===== src/rtl/uart_rx16.sv =====
// uart_rx16 - receive side of the UART: 16x oversampling, 3-sample majority vote, valid/ack holding register.
// Define UART_RX_PARITY_EN to add a parity bit between the data bits and the stop bit.
module uart_rx16 #(
   parameter int DATA_BITS   = 8,
   parameter int OVERSAMPLE  = 16,
   parameter int SYNC_STAGES = 2,
   parameter int PARITY_ODD  = 0
) (
   input  logic                 uart_clk,
   input  logic                 reset,
   input  logic                 rxd,
   input  logic                 rx_ack,
   output logic [DATA_BITS-1:0] rx_data,
   output logic                 rx_valid,
   output logic                 rx_full,
   output logic                 rx_status,
   output logic                 frame_err,
   output logic                 parity_err,
   output logic                 overrun
);

   localparam int CW = $clog2(OVERSAMPLE);
   localparam int BW = $clog2(DATA_BITS + 1);
   localparam int H  = OVERSAMPLE / 2;

   typedef logic [CW-1:0] cnt_t;
   typedef logic [BW-1:0] bcnt_t;

   localparam cnt_t  C_SAMP0 = cnt_t'(H - 1);
   localparam cnt_t  C_SAMP1 = cnt_t'(H);
   localparam cnt_t  C_VOTE  = cnt_t'(H + 1);
   localparam cnt_t  C_LAST  = cnt_t'(OVERSAMPLE - 1);
   localparam bcnt_t B_ALL   = bcnt_t'(DATA_BITS);

   if (DATA_BITS < 5 || DATA_BITS > 8) begin : g_bad_data_bits
      $error("uart_rx16: DATA_BITS must be 5..8");
   end
   if (OVERSAMPLE < 8 || (OVERSAMPLE % 2) != 0) begin : g_bad_oversample
      $error("uart_rx16: OVERSAMPLE must be even and >= 8");
   end
   if (SYNC_STAGES < 2) begin : g_bad_sync
      $error("uart_rx16: SYNC_STAGES must be >= 2");
   end
   if (PARITY_ODD != 0 && PARITY_ODD != 1) begin : g_bad_parity
      $error("uart_rx16: PARITY_ODD must be 0 or 1");
   end

   typedef enum logic [2:0] {
      S_IDLE,
      S_START,
      S_DATA,
      S_PARITY,
      S_STOP,
      S_BREAK
   } state_t;

   logic [SYNC_STAGES-1:0] sync_q;
   logic                   rxs;

   state_t                 state_q, state_d;
   cnt_t                   cnt_q, cnt_d;
   bcnt_t                  bit_q, bit_d;
   logic [DATA_BITS-1:0]   shreg_q, shreg_d;
   logic [1:0]             samp_q, samp_d;
   logic                   vote;
   logic                   start_ok;
   logic                   commit;

`ifdef UART_RX_PARITY_EN
   logic                   par_q, par_d;
   logic                   mismatch;
   logic                   parity_err_q;
`endif

   assign rxs  = sync_q[SYNC_STAGES-1];
   assign vote = (samp_q[0] & samp_q[1]) |
                 (samp_q[0] & rxs) |
                 (samp_q[1] & rxs);

`ifdef UART_RX_PARITY_EN
   // received parity bit against the parity the data bits call for
   assign mismatch   = par_q ^ (^shreg_q) ^ 1'(PARITY_ODD);
   assign parity_err = parity_err_q;
`else
   assign parity_err = 1'b0;
`endif

   // bring the asynchronous line into the uart_clk domain; idle level is 1
   always_ff @(posedge uart_clk or negedge reset) begin
      if (!reset) begin
         sync_q <= '1;
      end else begin
         sync_q <= {sync_q[SYNC_STAGES-2:0], rxd};
      end
   end

   // frame FSM and datapath registers
   always_ff @(posedge uart_clk or negedge reset) begin
      if (!reset) begin
         state_q <= S_IDLE;
         cnt_q   <= '0;
         bit_q   <= '0;
         shreg_q <= '0;
         samp_q  <= '1;
`ifdef UART_RX_PARITY_EN
         par_q   <= 1'b0;
`endif
      end else begin
         state_q <= state_d;
         cnt_q   <= cnt_d;
         bit_q   <= bit_d;
         shreg_q <= shreg_d;
         samp_q  <= samp_d;
`ifdef UART_RX_PARITY_EN
         par_q   <= par_d;
`endif
      end
   end

   // next state, sample capture, bit assembly and commit strobe
   always_comb begin
      state_d  = state_q;
      cnt_d    = cnt_q + cnt_t'(1);
      bit_d    = bit_q;
      shreg_d  = shreg_q;
      samp_d   = samp_q;
      start_ok = 1'b0;
      commit   = 1'b0;
`ifdef UART_RX_PARITY_EN
      par_d    = par_q;
`endif

      if (cnt_q == C_SAMP0) samp_d[0] = rxs;
      if (cnt_q == C_SAMP1) samp_d[1] = rxs;

      unique case (state_q)
         S_IDLE: begin
            cnt_d = '0;
            if (!rxs) begin
               state_d = S_START;
               cnt_d   = cnt_t'(1);
            end
         end
         S_START: begin
            if (cnt_q == C_VOTE) begin
               if (vote) begin
                  state_d = S_IDLE;
                  cnt_d   = '0;
               end else begin
                  start_ok = 1'b1;
               end
            end
            if (cnt_q == C_LAST) begin
               state_d = S_DATA;
               cnt_d   = '0;
            end
         end
         S_DATA: begin
            if (cnt_q == C_VOTE) begin
               shreg_d = {vote, shreg_q[DATA_BITS-1:1]};
               bit_d   = bit_q + bcnt_t'(1);
            end
            if (cnt_q == C_LAST) begin
               cnt_d = '0;
               if (bit_q == B_ALL) begin
                  bit_d = '0;
`ifdef UART_RX_PARITY_EN
                  state_d = S_PARITY;
`else
                  state_d = S_STOP;
`endif
               end
            end
         end
`ifdef UART_RX_PARITY_EN
         S_PARITY: begin
            if (cnt_q == C_VOTE) par_d = vote;
            if (cnt_q == C_LAST) begin
               state_d = S_STOP;
               cnt_d   = '0;
            end
         end
`endif
         S_STOP: begin
            if (cnt_q == C_VOTE) begin
               commit  = 1'b1;
               cnt_d   = '0;
               state_d = vote ? S_IDLE : S_BREAK;
            end
         end
         S_BREAK: begin
            cnt_d = '0;
            if (rxs) state_d = S_IDLE;
         end
         default: begin
            state_d = S_IDLE;
            cnt_d   = '0;
            bit_d   = '0;
         end
      endcase
   end

   // holding register, status flags and valid/ack handshake
   always_ff @(posedge uart_clk or negedge reset) begin
      if (!reset) begin
         rx_data      <= '0;
         rx_valid     <= 1'b0;
         rx_full      <= 1'b0;
         rx_status    <= 1'b1;
         frame_err    <= 1'b0;
         overrun      <= 1'b0;
`ifdef UART_RX_PARITY_EN
         parity_err_q <= 1'b0;
`endif
      end else begin
         rx_valid <= commit;
         if (start_ok) rx_status <= 1'b0;
         if (commit) begin
            rx_data   <= shreg_q;
            rx_status <= 1'b1;
            frame_err <= ~vote;
            rx_full   <= 1'b1;
`ifdef UART_RX_PARITY_EN
            parity_err_q <= mismatch;
`endif
            if (rx_full && !rx_ack) overrun <= 1'b1;
         end else if (rx_ack && rx_full) begin
            rx_full <= 1'b0;
            overrun <= 1'b0;
         end
      end
   end

endmodule

===== config.mk =====
export PLATFORM = ihp-sg13g2
export DESIGN_NAME = uart_rx16
export DESIGN_NICKNAME = d
export VERILOG_FILES = /design/src/rtl/uart_rx16.sv
export SDC_FILE = /design/constraint.sdc
export NUM_CORES = 1
export LEC_CHECK = 0
export BUFFER_PORTS_ARGS = -buffer_cell sg13g2_buf_2
export CORE_MARGIN = 24
export CORE_UTILIZATION = 57
export DETAILED_ROUTE_END_ITERATION = 10
export GPL_ROUTABILITY_DRIVEN = 0
export GPL_TIMING_DRIVEN = 0
export PLACE_DENSITY = 0.9
export SYNTH_ARGS = -nofsm -noshare
export SYNTH_HDL_FRONTEND = slang
export SYNTH_SLANG_ARGS = --single-unit

===== constraint.sdc =====
create_clock -name uart_clk -period 1.2 [get_ports uart_clk]
set_input_delay 0.12 -clock uart_clk [delete_from_list [all_inputs] [get_ports uart_clk]]
set_output_delay 0.12 -clock uart_clk [all_outputs]
set_load 0.02 [all_outputs]

# == Word-level counts from Yosys, hierarchy flattened ==
# Cells that the tools add are included.
# totals
word_cells,80
out_inout_bits,14
reg_bits,36
in_bits,4
# classes
addsub,2
mux,32
eq_ne,17
n_reduce_logical,10
bitwise_logic,6
# op_table
operator,n
$mux 4,8
$mux 3,9
$eq 4x4->1 const B,4
$pmux 4 s4,1
$pmux 3 s5,1
$mux 1,12
$ne 2x2->1 const B,5
$add 4x1->4 const B,2
$pmux 4 s2,1
$reduce_and 7->1,1
$eq 3x3->1 const B,2
$ne 3x3->1 const B,2
$eq 4x3->1 const B,1
$reduce_and 2->1,2
$reduce_bool 2->1,2
$reduce_or 4->1,1
$and 1x1->1,3
$eq 3x1->1 const B,1
$eq 3x2->1 const B,1
$logic_not 3->1,1
$logic_and 1x1->1,2
$ne 2x1->1 const B,1
$or 1x1->1,2
$logic_not 1->1,1
$not 1->1,1

# == Longest topological paths before layout ==
# Gate-level depths: netlist (run 1).
# depth
ltp_word,8
depth_mapped,7
mapped_depth_nobuf,6

# == Least setup slack after synthesis (run 1) ==
# No wires, ideal clock.
# synth_path
kind,reg-to-reg
from,register cnt_q[0]
to,register cnt_q[1]
setup_time_ns,0.125
arrival_ns,0.973
synth_period_minus_slack_ns,1.098
stages_incl_launch_ff,8
path_buffers,2
required_ns,1.075
slack_ns,0.102
path_cell_list,dfrbpq_1 -> buf_16 -> inv_8 -> nor4_2 -> buf_8 -> mux2_2 -> a21oi_1 -> o21ai_1
# synth_via
elab_chain_cells,5
word_cells_on_any_way,9
classes_between,add/sub (1); eq/ne (2); mux (6)
# synth_lines
item,line_no,source
from (decl),61,"cnt_t cnt_q, cnt_d;"
from (signal assigned),110,cnt_q <= cnt_d;
$add 4x1->4,123,cnt_d = cnt_q + cnt_t'(1);
$mux 4,146,if (vote) begin
$mux 4,145,if (cnt_q == C_VOTE) begin
$mux 4,153,if (cnt_q == C_LAST) begin
$pmux 4 s4 *,136,unique case (state_q)
net cnt_d[1],61,
# Mark *: on every way through the listed nets, which the timed path passes. The rest lies on a longest branch.
# A chain may end at the register's enable or synchronous reset.

# == Worst setup path in the final report (run 1) ==
# layout_path
from,register cnt_q[3]
to,register bit_q[3]
# layout_via
elab_chain_cells,5
word_cells_on_any_way,6
classes_between,eq/ne (2); mux (4)
# layout_lines
item,line_no,source
$eq 4x4->1,159,if (cnt_q == C_VOTE) begin
$mux 4,159,
$mux 4,165,if (bit_q == B_ALL) begin
$mux 4 *,163,if (cnt_q == C_LAST) begin
$pmux 4 s2 *,136,
to (signal assigned),111,bit_q <= bit_d;
to (decl),62,"bcnt_t bit_q, bit_d;"
# Every way passes the cells marked *; elsewhere a longest branch is shown, timed or not.

==> flow_metrics.py, run 1 <==
metrics = {
    "outcome": {
        "outcome": "finished clean",
    },
    "synthesis": {
        "yosysWarningCount": 1,
        "ys.flop_type": "dfrbpq_1",
        "synth_area_leader_cell": "dfrbpq_1",
        "synth_top_area_frac": 0.5668,
        "ys_types": 30,
        "synth_seq_cells": 36,
        "netlist_area_sq_um": 3112,
        "synth_area_leaders": "dfrbpq_1 (57%), mux2_1 (12%), o21ai_1 (4.1%), a21oi_1 (3.8%), a21o_1 (2.9%)",
        "syn_inst": 155,
        "synth_area_per_cell_sq_um": 20.08,
        "yosysSeqAreaShare": 0.5668,
        "synth_nets": 159,
    },
    "power_and_ir_drop": {
        "power.share.clock": 0.178,
        "leakage_uw": 0.1079,
        "power.switching_uw": 693.6,
        "p_per_area_nw_per_um2": 819.8,
        "pwr-share-seq": 0.590,
        "p_int_uw": 2422,
        "share_comb_of_total_power": 0.233,
        "swShare": 0.2226,
        "ir_worst_vdd_mv": 4.665,
    },
    "floorplan": {
        "io_pins": 18,
        "tapCellCount": 0,
        "dieArea_sq_um": 14860,
        "start_util": 0.6227,
        "die_y_um": 121.9,
        "core-area_sq_um": 4997,
        "rows": 18,
        "dieWidth_um": 121.9,
    },
    "global_routing": {
        "antenna_found_initial": 0,
        "grt_pass1_wl_um": 8942,
        "grt_pass1_vias": 1350,
        "track_usage": 0.05669,
        "grt_start_max_net_pins": 9,
        "overflow": 0,
    },
    "setup_path": {
        "required_ns": 1.31,
        "r2r_setup_slack_ns": 0.01,
        "cpMaxStageDelayCell": "dfrbpq_1",
        "cp.arrival_ns": 1.30,
        "cp_max_fo": 4,
        "max_stage_delay_ns": 0.21,
        "start_kind": "flip-flop",
        "worstSetupPathType": "reg -> reg",
        "path_cells": "inv_2 > nor4_2 > buf_8 > buf_8 > nand4_1 > buf_1 > a21o_1 > a21o_1",
        "path_delay_family": "buffers and inverters",
        "path_buf_inv": 4,
        "end_kind": "flip-flop",
    },
    "drt": {
        "drt-pass1-iter-count": 5,
        "routed_via_density": 6.721,
        "drt_iter0_drc": 204,
        "route.metal3.wl_um": 2415,
        "wl_metal2_um": 3160,
        "metal4_length_um": 495,
        "routed_wl_um": 6100,
        "ant_nets": 0,
        "post_drt_wl_per_cell_um": 28.37,
        "vias": 1445,
        "drc_errors": 0,
    },
    "clocking": {
        "cts_root_buffer": "buf_4",
        "clock_path_buffers": 2,
        "cts_buffers": 9,
        "cts_tree": "built",
        "cts.sinks": 36,
        "clock_latency_ns": 0.22,
        "clkSlewWorstSetupHoldPaths_ns": 0.04,
        "htree_levels": 3,
    },
    "sta": {
        "rsz0062_at_grt": "yes",
        "drv_fanout": 0,
        "final.min_clock_period_ns": 1.190,
        "report.final.slew_viol_count": 0,
        "clock_skew_ns": 0.004073,
        "slew_headroom": 0.8975,
        "setup_viol_count_final": 0,
        "fmax_ghz": 0.8401,
        "hold_viol": 0,
        "fin_hold_ws_ns": 0.05246,
        "worstMarginPinSlew_ns": 0.2570,
        "fin_crit_sh": 0.9919,
        "timing.setup.tns_ns": 0,
    },
    "layout": {
        "antenna_cells": 0,
        "area_delta_synth_final_pct": 22.16,
        "layout-drive-gt1-share": 0.2465,
        "fillCellCount": 182,
        "design_area_sq_um": 3801,
        "utilization": 0.7607,
        "nets": 217,
    },
    "hold_path": {
        "hold_path_class": "in -> reg",
    },
    "placed_design": {
        "post_dp_cell_area_sq_um": 3337,
        "dp_hpwl_um": 4154,
        "portBuffers": 16,
    },
    "flow_run": {
        "drv_cap": 0,
    },
}
==> power groups by stage <==
stage	clock [uW]	combinational [uW]	sequential [uW]
2_1_floorplan	0	441	1840
3_3_place_gp	0	496	1860
3_5_place_dp	0	565	1850
4_1_cts	563	598	1830
5_1_grt	619	775	1850
6_report	554	725	1840
==> logic make-up after synthesis <==
family          synth area share
simple gates              0.1306
flops                     0.5668
compound gates            0.1120
mux                       0.1230
buf+inv                  0.05131
xor+xnor                 0.01399
other cells             0.002332
==> worst register-to-register path, stage by stage (launching register included) <==
cell and delay [ns]:
dfrbpq_1 0.21, inv_2 0.07, nor4_2 0.18, buf_8 0.13
buf_8 0.07, nand4_1 0.11, buf_1 0.10, a21o_1 0.10
a21o_1 0.11
==> flip-flops by register name, summed over array words and instances (netlist names), 2 cells and up <==
name and flops:
bit_q 4, cnt_q 4, rx_data 8, samp_q 2, shreg_q 8, state_q 3
sync_q 2
==> through the flow <==
stage / instances / power, uW / setup WS (ns)
CTS: 198 / 2993 / -0.006742
global placement: 171 / 2352 / -0.03048
floorplan: 155 / 2281 / 0.1016
finish: 215 / 3116 / 0.009696
global route: 215 / 3240 / -0.05560
detailed placement: 182 / 2410 / -0.2560
==> timing repair <==
action,CTS,global route
pin swaps,2,10
gates cloned,0,0
hold buffers,1,0
endpoints found under the hold margin,1,0
endpoints found under the setup margin,21,19
setup buffers,2,17
resized for setup,13,13
==> routing by layer <==
| layer | GRT usage | vias up | part of all wire |
|---|---|---|---|
| Metal4 | 0.001940 | 4 | 0.081 |
| Metal2 | 0.1458 | 656 | 0.52 |
| Metal5 | 0 | - | 0.0046 |
| Metal1 | - | 688 | - |
| Metal3 | 0.08631 | 97 | 0.40 |
==> Yosys cell counts (2+ instances only) <==
library cell  count
a21o_1            7
and2_1            3
dfrbpq_1         36
inv_1             6
xor2_1            2
buf_1             2
nor2b_1           2
a21oi_1          13
nand3_1           4
o21ai_1          14
buf_2             2
nor3_1            3
nand2b_1          8
nor2_1            9
nand2_1           7
mux2_1           20
nor4_1            2
nand4_1           3
==> cells in the final DEF, fill, tap and decap left out, types with 3 or more instances in the layout <==
cell,count
mux2_1,20
buf_4,11
nand2b_1,6
inv_1,10
buf_2,19
o21ai_1,14
nand3_1,4
buf_1,25
a21o_1,7
buf_8,4
dfrbpq_1,34
a21oi_1,12
nand2_1,7
nor2_1,7
nand4_1,3
==> path summary, 6_finish.rpt <==
check	depth (start not counted)	startpoint	endpoint
worst max-delay path	8	cnt_q[3]	bit_q[3]
worst min-delay path	2	rx_ack	overrun
worst max register to register	8	cnt_q[3]	bit_q[3]
worst min register to register	0	sync_q[0]	sync_q[1]
max in group asynchronous	4	reset	rx_status
min in group asynchronous	2	reset	rx_valid
==> area by class of cell <==
class | instances | area, sq um | share of cell area
multi-input cells | 104 | 1232 | 0.3241
flip-flops and latches | 36 | 1767 | 0.4649
repair buffers | 47 | 482.6 | 0.1270
plain buffers | 6 | 101.6 | 0.02673
tie cells | 1 | 7.258 | 0.001909
inverters | 8 | 58.06 | 0.01527
clock buffers | 9 | 130.6 | 0.03437
clock inverters | 4 | 21.77 | 0.005728
Power figures use the tool's default switching activity.
==> inputs of run 2 (changes only) <==
BUFFER_PORTS_ARGS = -buffer_cell sg13g2_buf_1   (was -buffer_cell sg13g2_buf_2)
==> run 2 against run 1 <==
Against the previous run:
- the flow now finishes with violations (negative setup slack)
- wire length down 0.34%
- combinational power decreased by 7.2%
- flip-flop and latch count unchanged
- first-iteration DRC count grew 41%
- core utilization decreased by 3.1 points
- largest power group unchanged
- highest routed layer unchanged
==> flow_metrics.py, run 2 (synthesis gave the netlist of run 1 again) <==
metrics = {
    "outcome": {
        "outcome": "finished, violations left",
        "violations": "negative setup slack",
    },
    "sta": {
        "drv_fanout": 0,
        "final.min_clock_period_ns": 1.236,
        "hold_viol": 0,
        "fin_hold_ws_ns": 0.05761,
        "clock_skew_ns": 0.008097,
        "report.final.slew_viol_count": 0,
        "fin_ws_ns": -0.03609,
        "worstMarginPinSlew_ns": 0.2535,
        "fin_crit_sh": 1.030,
        "rsz0062_at_grt": "yes",
        "slew_headroom": 0.8989,
        "fmax_ghz": 0.8090,
        "setup_viol_count_final": 2,
    },
    "clocking": {
        "clock_latency_ns": 0.22,
        "cts.sinks": 36,
        "cts_root_buffer": "buf_4",
        "htree_levels": 3,
        "clkSlewWorstSetupHoldPaths_ns": 0.05,
        "cts_buffers": 9,
        "cts_tree": "built",
        "clock_path_buffers": 2,
    },
    "drt": {
        "drt-pass1-iter-count": 4,
        "wl_metal2_um": 3146,
        "routed_via_density": 6.777,
        "metal4_length_um": 635,
        "vias": 1396,
        "drt_iter0_drc": 287,
        "ant_nets": 0,
        "drc_errors": 0,
        "route.metal3.wl_um": 2295,
        "post_drt_wl_per_cell_um": 29.51,
        "routed_wl_um": 6079,
    },
    "floorplan": {
        "tapCellCount": 0,
        "core-area_sq_um": 4997,
        "start_util": 0.6227,
        "io_pins": 18,
        "dieArea_sq_um": 14860,
        "rows": 18,
        "dieWidth_um": 121.9,
        "die_y_um": 121.9,
    },
    "setup_path": {
        "cp.arrival_ns": 1.32,
        "start_kind": "flip-flop",
        "cp_max_fo": 8,
        "end_kind": "flip-flop",
        "required_ns": 1.28,
        "worstSetupPathType": "reg -> reg",
    },
    "layout": {
        "layout-drive-gt1-share": 0.1602,
        "final_common_cell": "dfrbpq_1",
        "fillCellCount": 195,
        "layout.cells.most_common_list": "dfrbpq_1 (33), buf_1 (32), mux2_1 (20)",
        "utilization": 0.7295,
        "largestRegisters": "rx_data (8), shreg_q (8)",
        "area_delta_synth_final_pct": 17.14,
        "antenna_cells": 0,
        "nets": 208,
    },
    "global_routing": {
        "grt_pass1_vias": 1315,
        "grt_start_max_net_pins": 9,
        "antenna_found_initial": 0,
        "grt_pass1_wl_um": 8906,
        "overflow": 0,
        "track_usage": 0.05775,
    },
    "power_and_ir_drop": {
        "ir_worst_vdd_mv": 5.407,
        "leakage_uw": 0.1132,
        "p_per_area_nw_per_um2": 844.9,
    },
    "hold_path": {
        "hold_path_class": "in -> reg",
    },
    "placed_design": {
        "dp_hpwl_um": 4166,
        "portBuffers": 16,
    },
    "flow_run": {
        "drv_cap": 0,
    },
}
-- run 2: cell count changes in the layout (fill, tap and decap cells not counted), sizes merged --
cell / change
buf: -9
-- run 2: worst paths after layout --
check	start	endpoint	slack, ns	depth (start not counted)
setup / recovery	state_q[2]	state_q[2]	-0.04	7
hold / removal	rx_ack	overrun	0.06	2
setup reg to reg	state_q[2]	state_q[2]	-0.04	7
hold reg to reg	sync_q[0]	sync_q[1]	0.20	0
max in group asynchronous	reset	rx_full	0.44	4
min in group asynchronous	reset	rx_valid	0.20	2
-- run 2: layer usage --
metal / GRT usage / up-vias / share of wire
Metal1: - / 673 / -
Metal4: 0.004850 / 2 / 0.10
Metal5: 0 / - / 0.00033
Metal3: 0.07788 / 100 / 0.38
Metal2: 0.1587 / 621 / 0.52
-- run 2: repair_timing --
action	in CTS	in global routing
endpoints found under the hold margin	1	0
hold buffers	1	0
pin swaps	2	8
setup buffers	4	7
endpoints found under the setup margin	21	20
gates resized for setup	12	10
-- run 2: worst max-delay path: stages (launching register included) --
cell and delay (ns):
dfrbpq_1 0.19, buf_2 0.13, nor2b_2 0.12, nand3_1 0.18, o21ai_1 0.18, buf_1 0.11, a221oi_1 0.07, nor3_1 0.12
-- run 2: area by class of cell --
type                       instances  area [sq um]  area share
inverter                           8         58.06     0.01593
multi-input combinational        104          1199      0.3290
timing repair buffer              39         366.5      0.1005
buffer                             5         92.53     0.02539
tie                                1         7.258    0.001991
clock inverter                     4         21.77    0.005973
clock buffer                       9         130.6     0.03584
sequential                        36          1769      0.4853
-- run 2: power breakdown --
part           switching, uW  internal, uW  total [uW]
combinational            341           332         673
clock                    284           285         569
sequential              72.5          1770        1840
total                    698          2380        3080
-- run 2: through the flow --
| stage | cell area (sq um) | worst slack [ns] | total power (uW) | std cells | setup TNS, ns |
|---|---|---|---|---|---|
| finish | 3645 | -0.03609 | 3080 | 206 | -0.06551 |
| global route | 3645 | -0.1064 | 3192 | 206 | -0.3221 |
| CTS | 3542 | 0.007917 | 3017 | 200 | 0 |
| detailed placement | 3308 | -0.2247 | 2407 | 182 | -3.405 |
| global placement | 3228 | -0.03020 | 2351 | 171 | -0.2050 |
| floorplan | 3112 | 0.1016 | 2281 | 155 | 0 |
==> inputs of run 3 (changes only) <==
MAX_ROUTING_LAYER = Metal4   (was unset)
==> run 3 against run 2 <==
Against the previous run:
- the flow still finishes with violations (negative setup slack)
- combinational power increased by 1%
- critical path depth unchanged
- maximum frequency rose by 0.32%
- flip-flop and latch count did not move
- global-route usage grew 2.3 points
- clock skew down 0.0014 ns
- die area is the same
- final cell count fell by 0.49%
- wire length shrank 1.0%
- highest routed layer is now Metal4
==> flow_metrics.py, run 3 (synthesis gave the netlist of run 1 again) <==
metrics = {
    "sta": {
        "setup_viol_count_final": 2,
        "hold_viol": 0,
        "slew_headroom": 0.9017,
        "fin_ws_ns": -0.03210,
        "fin_crit_sh": 1.027,
        "report.final.slew_viol_count": 0,
        "drv_fanout": 0,
        "timing.setup.tns_ns": -0.05778,
        "worstMarginPinSlew_ns": 0.2465,
        "rsz0062_at_grt": "yes",
        "fmax_ghz": 0.8116,
        "final.min_clock_period_ns": 1.232,
        "clock_skew_ns": 0.006745,
    },
    "floorplan": {
        "dieWidth_um": 121.9,
        "start_util": 0.6227,
        "dieArea_sq_um": 14860,
        "io_pins": 18,
        "die_y_um": 121.9,
        "tapCellCount": 0,
        "rows": 18,
        "core-area_sq_um": 4997,
    },
    "layout": {
        "layout.cells.most_common_list": "dfrbpq_1 (33), buf_1 (31), mux2_1 (20)",
        "final_common_cell": "dfrbpq_1",
        "seq_area_sq_um": 1769,
        "multiInputGateArea_sq_um": 1216,
        "post_layout_nonfiller_instances": 205,
        "area_delta_synth_final_pct": 17.61,
        "nets": 207,
        "fillCellCount": 195,
        "largestRegisters": "rx_data (8), shreg_q (8)",
        "antenna_cells": 0,
        "layout-drive-gt1-share": 0.1707,
    },
    "outcome": {
        "violations": "negative setup slack",
        "outcome": "finished, violations left",
    },
    "global_routing": {
        "grt_pass1_vias": 1326,
        "track_usage": 0.08035,
        "grt_pass1_wl_um": 8971,
        "overflow": 0,
        "grt_start_max_net_pins": 9,
        "antenna_found_initial": 0,
    },
    "clocking": {
        "cts.sinks": 36,
        "clock_path_buffers": 2,
        "cts_tree": "built",
        "clkSlewWorstSetupHoldPaths_ns": 0.04,
        "clock_latency_ns": 0.22,
        "cts_root_buffer": "buf_4",
        "cts_buffers": 9,
        "htree_levels": 3,
    },
    "setup_path": {
        "cp.arrival_ns": 1.31,
        "worstSetupPathType": "reg -> reg",
        "start_kind": "flip-flop",
        "end_kind": "flip-flop",
        "cp_max_fo": 8,
        "required_ns": 1.28,
    },
    "drt": {
        "ant_nets": 0,
        "routed_via_density": 6.790,
        "vias": 1392,
        "top_layer": "Metal4",
        "post_drt_wl_per_cell_um": 29.35,
        "drt_iter0_drc": 213,
        "drt-pass1-iter-count": 4,
        "route.metal3.wl_um": 2304,
        "drc_errors": 0,
        "metal4_length_um": 565,
        "routed_wl_um": 6016,
        "wl_metal2_um": 3146,
    },
    "power_and_ir_drop": {
        "total_power_uw": 3080,
        "p_per_area_nw_per_um2": 841.7,
        "leakage_uw": 0.1122,
        "ir_worst_vdd_mv": 5.216,
    },
    "flow_run": {
        "drv_cap": 0,
    },
    "placed_design": {
        "place_inst": 182,
        "portBuffers": 16,
        "dp_hpwl_um": 4166,
    },
    "hold_path": {
        "hold_path_class": "in -> reg",
    },
}
[run 3: changes by cell type in the layout (fill, tap and decap cells not counted), sizes merged]
| cell | before | now |
|---|---|---|
| buf | 52 | 51 |
[run 3: critical path: stages, from the launching register on]
cell,delay [ns]
dfrbpq_1,0.20
buf_2,0.13
nor2b_2,0.12
nand3_1,0.17
o21ai_1,0.17
buf_1,0.11
a221oi_1,0.07
nor3_1,0.12
[run 3: layout make-up]
| cell class | instances | share of cell area |
|---|---|---|
| buffer | 5 | 0.02529 |
| multi-input combinational | 104 | 0.3322 |
| clock inverter | 4 | 0.005949 |
| tie | 1 | 0.001983 |
| timing repair buffer | 38 | 0.09965 |
| inverter | 8 | 0.01587 |
| sequential | 36 | 0.4834 |
| clock buffer | 9 | 0.03570 |
[run 3: path summary, 6_finish.rpt]
| check | to | cells after the start | slack [ns] | startpoint |
|---|---|---|---|---|
| max | state_q[2] | 7 | -0.03 | state_q[2] |
| max in group asynchronous | rx_data[4] | 4 | 0.45 | reset |
| max reg2reg | state_q[2] | 7 | -0.03 | state_q[2] |
| min reg2reg | sync_q[1] | 0 | 0.20 | sync_q[0] |
| min | overrun | 2 | 0.06 | rx_ack |
| min in group asynchronous | rx_valid | 2 | 0.19 | reset |
[run 3: per-stage QoR]
stage	hold slack, ns	util	cell area [sq um]	setup slack, ns
2_1_floorplan	0.1708	-	3112	0.1016
3_3_place_gp	0.1859	0.6460	3228	-0.03020
3_5_place_dp	0.1878	0.6619	3308	-0.2247
4_1_cts	0.05223	0.7088	3542	0.007917
5_1_grt	0.05992	0.7324	3660	-0.08310
6_report	0.06150	0.7324	3660	-0.03210
[run 3: per-layer routing]
metal   up-vias  GRT usage
Metal1      667          -
Metal2      635     0.1591
Metal3       90    0.07763
Metal4        0   0.005173
Metal5        -          -
[run 3: where the power goes]
group	switching, uW	internal (uW)
Combinational	344	337
Clock	274	284
Sequential	74.6	1770
[run 3: repair_timing]
item                                    CTS  global route
cloned                                    0             0
resized for setup                        12            12
hold buffers                              1             0
hold endpoints to repair                  1             0
endpoints found under the setup margin   21            20
setup buffers                             4             6
pin swaps                                 2             7
